==> src/rtl/int_literal_parser.sv <==
// Streaming ASCII Verilog integer literal decoder: one character per handshake in,
// one decoded two's-complement value plus size/sign/base/overflow/error attributes out.
module int_literal_parser #(
   parameter int unsigned VAL_W  = 32,
   parameter int unsigned SIZE_W = 16
) (
   input  logic              CLK,
   input  logic              ASYNCRESET,
   input  logic              in_valid,
   output logic              in_ready,
   input  logic [7:0]        in_char,
   input  logic              in_last,
   output logic              out_valid,
   input  logic              out_ready,
   output logic [VAL_W-1:0]  out_value,
   output logic [SIZE_W-1:0] out_size,
   output logic              out_sized,
   output logic              out_signed,
   output logic [1:0]        out_base,
   output logic              out_overflow,
   output logic              out_error
);

   localparam int unsigned WIDE_W = VAL_W + 4;

   localparam logic [7:0] CH_MINUS = 8'h2D;
   localparam logic [7:0] CH_TICK  = 8'h27;
   localparam logic [7:0] CH_UNDER = 8'h5F;

   localparam logic [1:0] B_DEC = 2'd0;
   localparam logic [1:0] B_BIN = 2'd1;
   localparam logic [1:0] B_OCT = 2'd2;
   localparam logic [1:0] B_HEX = 2'd3;

   typedef enum logic [2:0] {
      S_IDLE, S_NUM, S_TICK, S_BASE, S_DIGITS, S_DRAIN, S_OUT
   } state_e;

   state_e             state_q, state_d;
   logic [VAL_W-1:0]   acc_q, acc_d;
   logic [SIZE_W-1:0]  size_q, size_d;
   logic               sized_q, sized_d;
   logic               sgn_q, sgn_d;
   logic               neg_q, neg_d;
   logic [1:0]         base_q, base_d;
   logic               ovf_q, ovf_d;
   logic               err_q, err_d;
   logic               seen_q, seen_d;
   logic               us_q, us_d;

   logic [4:0]         dig_c;
   logic [4:0]         radix_c;
   logic [WIDE_W-1:0]  mac_c;
   logic               mac_ovf_c;
   logic [7:0]         lower_c;
   logic               go_err_c;

   // {valid, value} of a character as a digit of the given base
   function automatic logic [4:0] dig_decode(input logic [7:0] ch, input logic [1:0] base);
      logic [4:0] r;
      r = '0;
      if (ch >= 8'h30 && ch <= 8'h39) begin
         r[3:0] = 4'(ch - 8'h30);
         case (base)
            B_BIN:   r[4] = (r[3:0] < 4'd2);
            B_OCT:   r[4] = (r[3:0] < 4'd8);
            default: r[4] = 1'b1;
         endcase
      end else if (base == B_HEX && ch >= 8'h61 && ch <= 8'h66) begin
         r = {1'b1, 4'(ch - 8'h57)};
      end else if (base == B_HEX && ch >= 8'h41 && ch <= 8'h46) begin
         r = {1'b1, 4'(ch - 8'h37)};
      end
      return r;
   endfunction

   always_comb begin
      case (base_q)
         B_BIN:   radix_c = 5'd2;
         B_OCT:   radix_c = 5'd8;
         B_HEX:   radix_c = 5'd16;
         default: radix_c = 5'd10;
      endcase
   end

   // base_q stays decimal until the base letter, so one decoder serves size and digits
   assign dig_c     = dig_decode(in_char, base_q);
   assign mac_c     = WIDE_W'(acc_q) * WIDE_W'(radix_c) + WIDE_W'(dig_c[3:0]);
   assign mac_ovf_c = |mac_c[WIDE_W-1:VAL_W];
   assign lower_c   = in_char | 8'h20;

   always_comb begin
      state_d  = state_q;
      acc_d    = acc_q;
      size_d   = size_q;
      sized_d  = sized_q;
      sgn_d    = sgn_q;
      neg_d    = neg_q;
      base_d   = base_q;
      ovf_d    = ovf_q;
      err_d    = err_q;
      seen_d   = seen_q;
      us_d     = us_q;
      go_err_c = 1'b0;

      if (state_q == S_OUT) begin
         if (out_ready) begin
            state_d = S_IDLE;
            acc_d   = '0;
            size_d  = '0;
            sized_d = 1'b0;
            sgn_d   = 1'b0;
            neg_d   = 1'b0;
            base_d  = B_DEC;
            ovf_d   = 1'b0;
            err_d   = 1'b0;
            seen_d  = 1'b0;
            us_d    = 1'b0;
         end
      end else if (in_valid) begin
         case (state_q)
            S_IDLE: begin
               if (in_char == CH_MINUS) begin
                  neg_d   = 1'b1;
                  state_d = S_NUM;
               end else if (dig_c[4]) begin
                  acc_d   = mac_c[VAL_W-1:0];
                  seen_d  = 1'b1;
                  state_d = S_NUM;
               end else if (in_char == CH_TICK) begin
                  state_d = S_TICK;
               end else begin
                  go_err_c = 1'b1;
               end
            end
            S_NUM: begin
               if (dig_c[4]) begin
                  acc_d  = mac_c[VAL_W-1:0];
                  ovf_d  = ovf_q | mac_ovf_c;
                  seen_d = 1'b1;
                  us_d   = 1'b0;
               end else if (in_char == CH_UNDER && seen_q) begin
                  us_d = 1'b1;
               end else if (in_char == CH_TICK) begin
                  // the size must end on a digit and fit the size register
                  if (neg_q || !seen_q || us_q || ovf_q || acc_q == '0 ||
                      (acc_q >> SIZE_W) != '0) begin
                     go_err_c = 1'b1;
                  end else begin
                     size_d  = SIZE_W'(acc_q);
                     acc_d   = '0;
                     sized_d = 1'b1;
                     state_d = S_TICK;
                  end
               end else begin
                  go_err_c = 1'b1;
               end
            end
            S_TICK: begin
               if (lower_c == 8'h73 && !sgn_q) begin
                  sgn_d = 1'b1;
               end else if (lower_c == 8'h64) begin
                  base_d  = B_DEC;
                  state_d = S_BASE;
               end else if (lower_c == 8'h62) begin
                  base_d  = B_BIN;
                  state_d = S_BASE;
               end else if (lower_c == 8'h6F) begin
                  base_d  = B_OCT;
                  state_d = S_BASE;
               end else if (lower_c == 8'h68) begin
                  base_d  = B_HEX;
                  state_d = S_BASE;
               end else begin
                  go_err_c = 1'b1;
               end
            end
            S_BASE, S_DIGITS: begin
               if (dig_c[4]) begin
                  acc_d   = mac_c[VAL_W-1:0];
                  ovf_d   = ovf_q | mac_ovf_c;
                  state_d = S_DIGITS;
               end else if (!(in_char == CH_UNDER && state_q == S_DIGITS)) begin
                  go_err_c = 1'b1;
               end
            end
            default: ;
         endcase

         if (go_err_c) begin
            err_d   = 1'b1;
            state_d = S_DRAIN;
         end

         // a literal ending before any value digit is malformed
         if (in_last) begin
            if (state_d == S_IDLE || state_d == S_TICK || state_d == S_BASE ||
                (state_d == S_NUM && !seen_d)) begin
               err_d = 1'b1;
            end
            state_d = S_OUT;
         end
      end
   end

   always_ff @(posedge CLK or posedge ASYNCRESET) begin
      if (ASYNCRESET) begin
         state_q <= S_IDLE;
         acc_q   <= '0;
         size_q  <= '0;
         sized_q <= 1'b0;
         sgn_q   <= 1'b0;
         neg_q   <= 1'b0;
         base_q  <= B_DEC;
         ovf_q   <= 1'b0;
         err_q   <= 1'b0;
         seen_q  <= 1'b0;
         us_q    <= 1'b0;
      end else begin
         state_q <= state_d;
         acc_q   <= acc_d;
         size_q  <= size_d;
         sized_q <= sized_d;
         sgn_q   <= sgn_d;
         neg_q   <= neg_d;
         base_q  <= base_d;
         ovf_q   <= ovf_d;
         err_q   <= err_d;
         seen_q  <= seen_d;
         us_q    <= us_d;
      end
   end

   logic [VAL_W-1:0] mask_c;
   logic [VAL_W-1:0] shifted_c;
   logic             small_c;
   logic             trunc_ovf_c;
   logic [VAL_W-1:0] fin_c;

   // finalize purely from registers so the result holds while out_ready is low
   always_comb begin
      small_c     = sized_q && (32'(size_q) < 32'(VAL_W));
      mask_c      = ~({VAL_W{1'b1}} << size_q);
      shifted_c   = acc_q >> (size_q - SIZE_W'(1));
      trunc_ovf_c = 1'b0;
      fin_c       = acc_q;
      if (!sized_q) begin
         if (neg_q) fin_c = VAL_W'(0) - acc_q;
      end else if (small_c) begin
         trunc_ovf_c = |(acc_q & ~mask_c);
         fin_c       = acc_q & mask_c;
         if (sgn_q && shifted_c[0]) fin_c = fin_c | ~mask_c;
      end
   end

   assign in_ready     = (state_q != S_OUT);
   assign out_valid    = (state_q == S_OUT);
   assign out_value    = err_q ? '0 : fin_c;
   assign out_size     = size_q;
   assign out_sized    = sized_q;
   assign out_signed   = sgn_q | neg_q;
   assign out_base     = base_q;
   assign out_overflow = ovf_q | trunc_ovf_c;
   assign out_error    = err_q;

endmodule

==> config.mk <==
export PLATFORM = asap7
export DESIGN_NAME = int_literal_parser
export DESIGN_NICKNAME = d
export VERILOG_FILES = /design/src/rtl/int_literal_parser.sv
export SDC_FILE = /design/constraint.sdc
export NUM_CORES = 1
export LEC_CHECK = 0
export BUFFER_PORTS_ARGS = -buffer_cell BUFx2_ASAP7_75t_R
export CELL_PAD_IN_SITES_DETAIL_PLACEMENT = 0
export CELL_PAD_IN_SITES_GLOBAL_PLACEMENT = 1
export CORE_ASPECT_RATIO = 1.2
export CORE_UTILIZATION = 44
export CORNER = TC
export DETAILED_ROUTE_END_ITERATION = 8
export MAX_ROUTING_LAYER = M5
export PLACE_DENSITY_LB_ADDON = 0.1
export REMOVE_ABC_BUFFERS = 1
export SYNTH_ARGS = -nofsm -noshare
export SYNTH_HDL_FRONTEND = slang
export SYNTH_SLANG_ARGS = --single-unit
==> constraint.sdc <==
# times in ps, capacitances in fF
create_clock -name CLK -period 650 [get_ports CLK]
set_clock_uncertainty 20 [all_clocks]
set_input_delay 0 -clock CLK [delete_from_list [all_inputs] [get_ports CLK]]
set_output_delay 0 -clock CLK [all_outputs]
set_load 2 [all_outputs]
==> results of run 1 <==
registers in the layout, summed over array words and instances, names as in the netlist:
signal and cells:
ovf_q 1, out_size 16, neg_q 1, sgn_q 1, state_q 3, acc_q 32, us_q 1, out_base 2
out_sized 1, seen_q 1, out_error 1
layout by cell type (no fill, tap or decap), drive strengths merged, types with 2 or more instances in the layout:
cell type	n
OA33	2
AO32	45
OR4	24
AO31	4
OR5	4
OA211	47
AO22	16
OR3	63
OAI21	41
AOI21	19
OR2	23
DFFASRHQN	60
AND5	9
XOR2	34
OA21	65
NAND2	65
AND4	22
INV	125
NOR2	62
AND3	96
OAI22	13
AOI211	18
BUF	200
AO21	119
OA22	6
AND2	88
FA	2
MAJ	2
TIEHI	60
AOI22	4
OA222	5
OA31	2
AO221	26
XNOR2	68
metrics by stage:
stage / power (mW) / TNS, ps / cell area (µm²)
global route: 0.694 / -59.7 / 161
global placement: 0.556 / 0 / 155
floorplan: 0.453 / -3524 / 140
detailed placement: 0.556 / -7.37 / 155
finish: 0.672 / -11.0 / 161
CTS: 0.665 / -12.0 / 160
power groups by stage:
stage          clock network [mW]  logic, mW  registers, mW
2_1_floorplan                   0      0.308          0.144
3_3_place_gp                    0      0.448          0.107
3_5_place_dp                    0      0.448          0.107
4_1_cts                    0.0956      0.464          0.106
5_1_grt                    0.0998      0.487          0.107
6_report                   0.0945      0.473          0.105
critical path, stage by stage, from the launching register on:
cell         delay [ps]
DFFASRHQNx1          71
OR3x1                38
OR3x1                36
OAI21x1              14
FAx1                 56
BUFx3                32
NOR3x2               14
FAx1                 25
INVx1                13
OA211x2              36
AO32x1               34
OA211x2              39
OR2x2                26
AO21x1               23
AO32x1               40
AOI211x1             21
XNOR2x2              37
OR5x1                40
AO32x1               30
cell type report:
class / instances / share of cell area
multi-input cells: 997 / 0.678
clock buffers: 12 / 0.00914
tie cells: 60 / 0.0163
well taps: 146 / 0.0264
flip-flops and latches: 60 / 0.141
clock inverters: 4 / 0.00226
repair buffers: 188 / 0.0938
inverters: 121 / 0.0330
routing by layer:
layer	share of wire	track usage	vias to the layer above
M1	-	-	4871
M2	0.37	0.299	7524
M3	0.53	0.292	805
M4	0.087	0.0249	76
M5	0.017	0.0213	0
M6	0	-	0
M7	0	-	-
cell families after synthesis:
family          Yosys count  share of synthesized area
fa+ha+maj                 4                    0.00462
flops                    60                      0.157
compound gates          433                      0.344
other cells               1                   0.000301
simple gates            458                      0.288
xor+xnor                102                      0.113
buf+inv                 222                     0.0934
what timing repair did:
action	in CTS	in global routing
setup buffers	7	5
hold buffers	36	0
hold endpoints to repair	89	0
pin swaps	18	17
resized for setup	0	5
gates cloned	1	0
endpoints found under the setup margin	2	8
worst max-delay path by stage:
stage                           start        end  slack [ps]  cells past startpoint
after floorplan           out_base[1]  acc_q[31]        -241                     17
after global placement    out_base[0]  acc_q[31]           5                     18
after detailed placement  out_base[0]  acc_q[31]          -5                     18
after CTS                 out_base[0]      ovf_q          -9                     18
after global routing      out_base[0]      ovf_q         -22                     18
final                     out_base[0]      ovf_q          -5                     18
==> results.py, run 1 <==
metrics = {
    "yosys": {
        "yosysWarnings": 1,
        "synth_top_area_share": 0.157,
        "synth_common_cells": "INVx1 (120), AO21x1 (118), AND3x1 (95)",
        "synthTopCellsByArea": "DFFASRHQNx1 (16%), XNOR2x2 (7.5%), AO21x1 (7.1%)",
        "synth_top_area_cell": "DFFASRHQNx1",
        "avgSynthCellArea_um2": 0.113,
        "ys_async_sr_fraction": 1.00,
        "synthMostInstantiatedCell": "INVx1",
        "synth_ff_type": "DFFASRHQNx1",
        "synth_cells": 1280,
        "synth_area_um2": 145,
        "ys_seq_area_frac": 0.157,
        "synth_seq_cells": 60,
        "ys_types": 49,
    },
    "drt": {
        "drc": 0,
        "m4_length_um": 395,
        "firstDrtPassIters": 4,
        "wl_per_cell_um": 2.85,
        "drt-m2-wl_mm": 1.67,
        "ant_nets": 0,
        "via_count": 13276,
        "wl_mm": 4.53,
        "wl_m3_mm": 2.39,
        "vias_per_cell": 8.36,
        "drt_iter0_markers": 331,
    },
    "timing": {
        "rsz0062_at_grt": "yes",
        "setup_ws_ps": -5.49,
        "post-route-min-period_ps": 655,
        "whs_ps": 7.40,
        "tightest_slew_ps": 212,
        "fmax_mhz": 1530,
        "relSlewSlack": 0.339,
        "drv_slew": 0,
        "final_hold_viol_count": 0,
        "post-route-period-util": 1.01,
        "setup_viol": 2,
    },
    "power_and_ir_drop": {
        "p_clk_frac": 0.141,
        "switching_power_uw": 354,
        "p_leak_nw": 171,
        "pwr-share-comb": 0.703,
        "netSwitchingFraction": 0.526,
        "p_int_uw": 318,
        "ir_drop_mv": 1.86,
        "pwr-share-seq": 0.156,
        "power_density_nw_per_um2": 4170,
    },
    "floorplan": {
        "die_h_um": 21.9,
        "rows": 73,
        "die_w_um": 18.6,
        "ios": 69,
        "die_area_um2": 407,
        "start_util": 0.446,
        "core_um2": 326,
    },
    "global_route": {
        "grt_pass1_wl_mm": 6.67,
        "grt_pass1_vias": 11424,
        "grt_usage": 0.172,
        "grt-ovfl-total": 0,
        "grt_max_degree": 61,
    },
    "placement": {
        "dp.cells": 1523,
        "place_ws_ps": -4.70,
        "dp_hpwl_mm": 3.39,
        "gp_congestion": 0.631,
        "numPortBuffers": 68,
    },
    "clocking": {
        "h-tree-depth": 3,
        "clock_path_buffers": 2,
        "cts.sinks": 60,
        "cts_tree": "done",
        "numCtsBuffers": 9,
        "root_buffer": "BUFx4",
        "clk_latency_ps": 69,
        "clkTransAtPathRegs_ps": 24,
    },
    "finish": {
        "multiInputGateArea_um2": 109,
        "nets": 1452,
        "final_cells": 1588,
        "final-seq-area_um2": 22.7,
        "diodes": 0,
        "drive_gt1_frac": 0.390,
        "fill_cells": 1878,
        "final_util": 0.495,
        "area_growth_pct": 11.0,
    },
    "setup_path": {
        "arrival_ps": 698,
        "crit_fanout": 3,
        "r2r_cells": 18,
        "setup.worst_path.class": "reg -> reg",
        "r2r-end": "ovf_q",
        "critical_path_required_ps": 692,
        "crit_path_start_kind": "flip-flop",
        "r2r_start": "out_base[0]",
        "end_kind": "flip-flop",
        "r2r_slack_ps": -5,
    },
    "min_path": {
        "min_from": "in_char[0]",
        "hold_path_class": "in -> reg",
        "min_to": "acc_q[0]",
        "min_path_cells": 5,
    },
    "flow_run": {
        "cap_violations": 0,
    },
    "status": {
        "status": "finished, violations left",
        "failed_checks": "setup timing",
    },
}
No activity file was read; power rests on OpenSTA's default activity.
==> inputs of run 2 (changes only) <==
--- a/config.mk
+++ b/config.mk
@@ -9,9 +9,11 @@
 export CELL_PAD_IN_SITES_DETAIL_PLACEMENT = 0
 export CELL_PAD_IN_SITES_GLOBAL_PLACEMENT = 1
 export CORE_ASPECT_RATIO = 1.2
+export CORE_MARGIN = 2
 export CORE_UTILIZATION = 44
 export CORNER = TC
 export DETAILED_ROUTE_END_ITERATION = 8
+export HOLD_SLACK_MARGIN = 2.0
 export MAX_ROUTING_LAYER = M5
 export PLACE_DENSITY_LB_ADDON = 0.1
 export REMOVE_ABC_BUFFERS = 1
==> run 2 against run 1 <==
- the run still ends with setup timing unresolved
- cell count hardly changed
- cell area barely moved
- hold slack improved by 0.67 ps
- critical path type unchanged
==> results.py, run 2 (synthesis results as in run 1) <==
metrics = {
    "timing": {
        "setup_ws_ps": -11.2,
        "finalSetupTns_ps": -16.7,
        "whs_ps": 8.07,
        "post-route-min-period_ps": 661,
        "drv_slew": 0,
        "fmax_mhz": 1510,
        "final_hold_viol_count": 0,
        "tightest_slew_ps": 224,
        "setup_viol": 3,
        "post-route-period-util": 1.02,
        "rsz0062_at_grt": "yes",
        "relSlewSlack": 0.301,
    },
    "finish": {
        "final_common_cell": "INVx1",
        "drive_gt1_frac": 0.390,
        "diodes": 0,
        "layout_common_cells": "INVx1 (119), AO21x1 (118), BUFx2 (108), AND3x1 (94), AND2x2 (85)",
        "fill_cells": 1923,
        "top_register": "acc_q",
        "final_cells": 1587,
        "largest_register_ffs": 32,
        "nets": 1452,
        "area_growth_pct": 11.0,
    },
    "setup_path": {
        "critPathTopFamily": "compound AO/OA/AOI/OAI gates",
        "setup.worst_path.class": "reg -> reg",
        "crit_fanout": 63,
        "r2r_slack_ps": -11,
        "crit_chain": "BUFx6f > BUFx10 > NAND2x2 > BUFx3 > OR4x1 > NAND2x1 > AOI21x1 > OA211x2 > OA211x2 > OR2x2 > AO21x1 > AO32x1 > AOI211x1 > XNOR2x2 > OR5x1 > AO32x1",
        "cp_num_buf_inv": 3,
        "critical_path_required_ps": 691,
        "slowest_delay_ps": 65,
        "crit_path_start_kind": "flip-flop",
        "end_kind": "flip-flop",
        "arrival_ps": 702,
        "crit_slowest_cell": "DFFASRHQNx1",
    },
    "floorplan": {
        "die_area_um2": 492,
        "die_w_um": 20.6,
        "core_um2": 326,
        "ios": 69,
        "rows": 73,
        "die_h_um": 23.9,
        "start_util": 0.446,
    },
    "placement": {
        "dp.cells": 1524,
        "gp_congestion": 0.657,
        "numPortBuffers": 68,
        "dp_hpwl_mm": 3.41,
        "place_ws_ps": -1.87,
    },
    "power_and_ir_drop": {
        "power_density_nw_per_um2": 4100,
        "p_leak_nw": 171,
        "power_uw": 660,
        "ir_drop_mv": 2.86,
    },
    "drt": {
        "drt_iter0_markers": 307,
        "wl_m3_mm": 2.36,
        "drt-m2-wl_mm": 1.67,
        "via_count": 13241,
        "vias_per_cell": 8.34,
        "ant_nets": 0,
        "wl_per_cell_um": 2.87,
        "m4_length_um": 429,
        "firstDrtPassIters": 4,
        "drc": 0,
        "wl_mm": 4.55,
    },
    "clocking": {
        "clk_latency_ps": 69,
        "root_buffer": "BUFx4",
        "numCtsBuffers": 9,
        "clock_path_buffers": 2,
        "clkTransAtPathRegs_ps": 23,
        "cts.sinks": 60,
        "h-tree-depth": 3,
        "cts_tree": "done",
    },
    "global_route": {
        "grt_usage": 0.141,
        "grt-ovfl-total": 0,
        "grt_pass1_vias": 11460,
        "grt_max_degree": 64,
        "grt_pass1_wl_mm": 6.72,
    },
    "flow_run": {
        "cap_violations": 0,
    },
    "min_path": {
        "hold_path_class": "in -> reg",
    },
    "status": {
        "status": "finished, violations left",
        "failed_checks": "setup timing",
    },
}
## run 2: changes by cell type in the layout (fill, tap and decap cells not counted), sizes merged
cell and delta:
INV -1
## run 2: worst paths after layout
| kind | depth (start not counted) | to | startpoint |
|---|---|---|---|
| setup / recovery | 16 | ovf_q | out_base[1] |
| hold / removal | 6 | sgn_q | in_char[7] |
| setup reg to reg | 16 | ovf_q | out_base[1] |
| hold reg to reg | 1 | us_q | us_q |
| max in group asynchronous | 6 | ovf_q | ASYNCRESET |
| min in group asynchronous | 6 | out_size[15] | ASYNCRESET |
## run 2: timing repair
action / CTS / global route
endpoints found under the hold margin: 89 / 0
endpoints found under the setup margin: 2 / 7
setup buffers: 3 / 6
pin swaps: 7 / 11
cloned: 0 / 0
resized for setup: 2 / 9
hold buffers: 39 / 0
## run 2: layout make-up
| class | instances | area [µm²] | share of cell area |
|---|---|---|---|
| multi-input combinational | 997 | 109 | 0.678 |
| tap | 146 | 4.26 | 0.0264 |
| clock buffer | 12 | 1.37 | 0.00851 |
| sequential | 60 | 22.7 | 0.141 |
| tie | 60 | 2.62 | 0.0163 |
| clock inverter | 3 | 0.248 | 0.00154 |
| inverter | 121 | 5.32 | 0.0330 |
| timing repair buffer | 188 | 15.4 | 0.0953 |
## run 2: through the flow
step,utilization,instance area (µm²)
after CTS,0.491,160
after detailed placement,0.477,155
after floorplan,-,140
after global routing,0.495,161
final,0.495,161
after global placement,0.477,155
## run 2: routing by layer
metal	share of wire	GRT usage	vias up
M7	0	-	-
M1	-	-	4870
M4	0.094	0.0247	81
M3	0.52	0.238	767
M6	0	-	0
M2	0.37	0.237	7523
M5	0.021	0.0207	0
## run 2: power by group
group          internal, mW  total (mW)  switching, mW  leakage, nW
Clock                0.0399      0.0861         0.0463         1.97
Combinational         0.190       0.468          0.278          160
Sequential           0.0838       0.105         0.0216         8.69
Total                 0.313       0.660          0.346          171
## run 2: worst min-delay path, delay by kind of cell
| kind | cells | cell delay, ps |
|---|---|---|
| and+or+nand+nor | 2 | 48 |
| buffers and inverters | 3 | 55 |
| AOI/OAI and AO/OA | 1 | 8 |
==> inputs of run 3 (changes only) <==
--- a/config.mk
+++ b/config.mk
@@ -9,14 +9,15 @@
 export CELL_PAD_IN_SITES_DETAIL_PLACEMENT = 0
 export CELL_PAD_IN_SITES_GLOBAL_PLACEMENT = 1
 export CORE_ASPECT_RATIO = 1.2
-export CORE_MARGIN = 2
-export CORE_UTILIZATION = 44
+export CORE_MARGIN = 0.75
+export CORE_UTILIZATION = 49
 export CORNER = TC
 export DETAILED_ROUTE_END_ITERATION = 8
 export HOLD_SLACK_MARGIN = 2.0
 export MAX_ROUTING_LAYER = M5
 export PLACE_DENSITY_LB_ADDON = 0.1
 export REMOVE_ABC_BUFFERS = 1
+export SLEW_MARGIN = 20
 export SYNTH_ARGS = -nofsm -noshare
 export SYNTH_HDL_FRONTEND = slang
 export SYNTH_SLANG_ARGS = --single-unit
==> constraint.sdc (replaced) <==
# times in ps, capacitances in fF
create_clock -name CLK -period 720 [get_ports CLK]
set_clock_uncertainty 20 [all_clocks]
set_input_delay 0 -clock CLK [delete_from_list [all_inputs] [get_ports CLK]]
set_output_delay 0 -clock CLK [all_outputs]
set_load 2 [all_outputs]
==> run 3 against run 2 <==
- the flow now finishes without violations
- die area is 29% lower
- via count fell by 1.7%
- cell count down 3.8%
- total power down 11%
- routed wire length down 6.7%
- hold slack worse by 2.0 ps
- register-to-register slack gained 44 ps
- sequential share of layout area rose by 0.50 points
- critical path depth is 3 higher
- sequential power decreased by 9.7%
- combinational power decreased by 12%
- critical path type unchanged
- largest cell class unchanged
==> results.py, run 3 (synthesis results as in run 1) <==
metrics = {
    "finish": {
        "top_register": "acc_q",
        "final-seq-area_um2": 22.7,
        "drive_gt1_frac": 0.364,
        "final_common_cell": "INVx1",
        "postLayoutCellArea_um2": 156,
        "layout_common_cells": "INVx1 (119), AO21x1 (118), BUFx2 (106), AND3x1 (95), AND2x2 (85)",
        "area_growth_pct": 7.18,
        "fill_cells": 1712,
        "nets": 1398,
        "diodes": 0,
        "largest_register_ffs": 32,
        "multiInputGateArea_um2": 109,
        "final_util": 0.533,
        "final_cells": 1526,
    },
    "power_and_ir_drop": {
        "pwr-share-seq": 0.162,
        "p_int_uw": 271,
        "pwr-share-comb": 0.701,
        "power_uw": 587,
        "power_density_nw_per_um2": 3770,
        "netSwitchingFraction": 0.537,
        "ir_drop_mv": 2.07,
        "switching_power_uw": 315,
        "p_clk_frac": 0.137,
        "p_leak_nw": 160,
    },
    "placement": {
        "dp.cells": 1472,
        "place_ws_ps": 35.5,
        "dp_hpwl_mm": 3.10,
        "gp_congestion": 0.662,
        "dpl_cell_area_um2": 151,
        "numPortBuffers": 68,
    },
    "setup_path": {
        "critical_path_required_ps": 748,
        "crit_slowest_cell": "DFFASRHQNx1",
        "cp_num_buf_inv": 3,
        "path_common_cell": "OR3x1",
        "crit_chain": "OR3x1 > OR3x1 > OAI21x1 > FAx1 > BUFx3 > INVx1 > AND3x1 > FAx1 > INVx1 > OA211x2 > AO32x1 > OA211x2 > OR3x1 > AND4x1 > OR3x1 > AO221x1 > AO21x1 > XOR2x2 > AO32x1",
        "slowest_delay_ps": 72,
        "end_kind": "flip-flop",
        "crit_path_start_kind": "flip-flop",
        "setup.worst_path.class": "reg -> reg",
        "crit_fanout": 4,
        "arrival_ps": 715,
        "critPathTopFamily": "compound AO/OA/AOI/OAI gates",
    },
    "global_route": {
        "grt_usage": 0.188,
        "grt_pass1_vias": 11342,
        "grt-ovfl-total": 0,
        "grt_max_degree": 72,
        "grt_pass1_wl_mm": 6.35,
    },
    "drt": {
        "ant_nets": 0,
        "wl_mm": 4.25,
        "vias_per_cell": 8.53,
        "wl_per_cell_um": 2.78,
        "drc": 0,
        "via_count": 13011,
        "firstDrtPassIters": 4,
        "drt_iter0_markers": 397,
    },
    "timing": {
        "whs_ps": 6.04,
        "tightest_slew_ps": 208,
        "post-route-min-period_ps": 687,
        "post-route-period-util": 0.955,
        "final_hold_viol_count": 0,
        "setup_ws_ps": 32.6,
        "fmax_mhz": 1450,
        "rsz0062_at_grt": "no",
        "setup_viol": 0,
        "finalSetupTns_ps": 0,
        "relSlewSlack": 0.351,
        "drv_slew": 0,
    },
    "clocking": {
        "clk_latency_ps": 67,
        "cts.sinks": 60,
        "clkTransAtPathRegs_ps": 24,
        "clock_path_buffers": 2,
        "cts_tree": "done",
        "h-tree-depth": 3,
        "numCtsBuffers": 9,
        "root_buffer": "BUFx4",
        "postCtsSetupRepairBufs": 0,
    },
    "min_path": {
        "hold_path_class": "in -> reg",
    },
    "floorplan": {
        "die_h_um": 20.4,
        "ios": 69,
        "core_um2": 292,
        "rows": 69,
        "start_util": 0.498,
        "die_area_um2": 350,
        "die_w_um": 17.2,
    },
    "flow_run": {
        "cap_violations": 0,
    },
    "status": {
        "status": "completed",
    },
}
[run 3: cell count changes in the layout (fill, tap and decap cells not counted), moves of 2 or more]
cell	before	now
BUFx6f	5	1
BUFx4f	2	0
INVx3	1	3
BUFx3	73	26
BUFx2	108	106
[run 3: worst reg2reg max path, stage delays in order, from the launching register on]
cell,delay [ps]
DFFASRHQNx1,72
OR3x1,41
OR3x1,44
OAI21x1,18
FAx1,40
BUFx3,27
INVx1,12
AND3x1,23
FAx1,25
INVx1,12
OA211x2,37
AO32x1,35
OA211x2,41
OR3x1,42
AND4x1,21
OR3x1,34
AO221x1,42
AO21x1,28
XOR2x2,33
AO32x1,24
[run 3: cell type report]
cell class                 instances  share of cell area
sequential                        60               0.146
timing repair buffer             134              0.0665
clock inverter                     5             0.00262
inverter                         121              0.0342
multi-input combinational        997               0.699
tie                               60              0.0169
clock buffer                      11             0.00834
tap                              138              0.0259
[run 3: power by group through the flow]
stage	clock (mW)	sequential, mW	combinational [mW]
after CTS	0.0820	0.0945	0.406
final	0.0806	0.0948	0.411
after detailed placement	0	0.0965	0.398
after global routing	0.0856	0.0956	0.425
after global placement	0	0.0964	0.398
after floorplan	0	0.130	0.278
[run 3: timing repair]
item                                   4_1_cts  5_1_grt
hold buffers                                38        0
resized for setup                            0        0
endpoints found under the hold margin       88        0
[run 3: worst paths after layout]
path                                 to  slack (ps)        start  cells after the start
min reg2reg                        us_q          39         us_q                      1
max reg2reg                   acc_q[31]          33  out_base[1]                     19
max in group asynchronous     acc_q[27]         609   ASYNCRESET                      6
max                           acc_q[31]          33  out_base[1]                     19
min                            acc_q[1]           6   in_char[4]                      6
min in group asynchronous  out_size[14]          13   ASYNCRESET                      6
[run 3: per-layer routing]
metal  global-route usage  wire length [µm]  vias up
M7                      -                 0        -
M6                      -                 0        0
M5                 0.0251                91        0
M4                 0.0253               416      102
M3                  0.314              2190      869
M2                  0.331              1550     7276
M1                      -                 -     4764
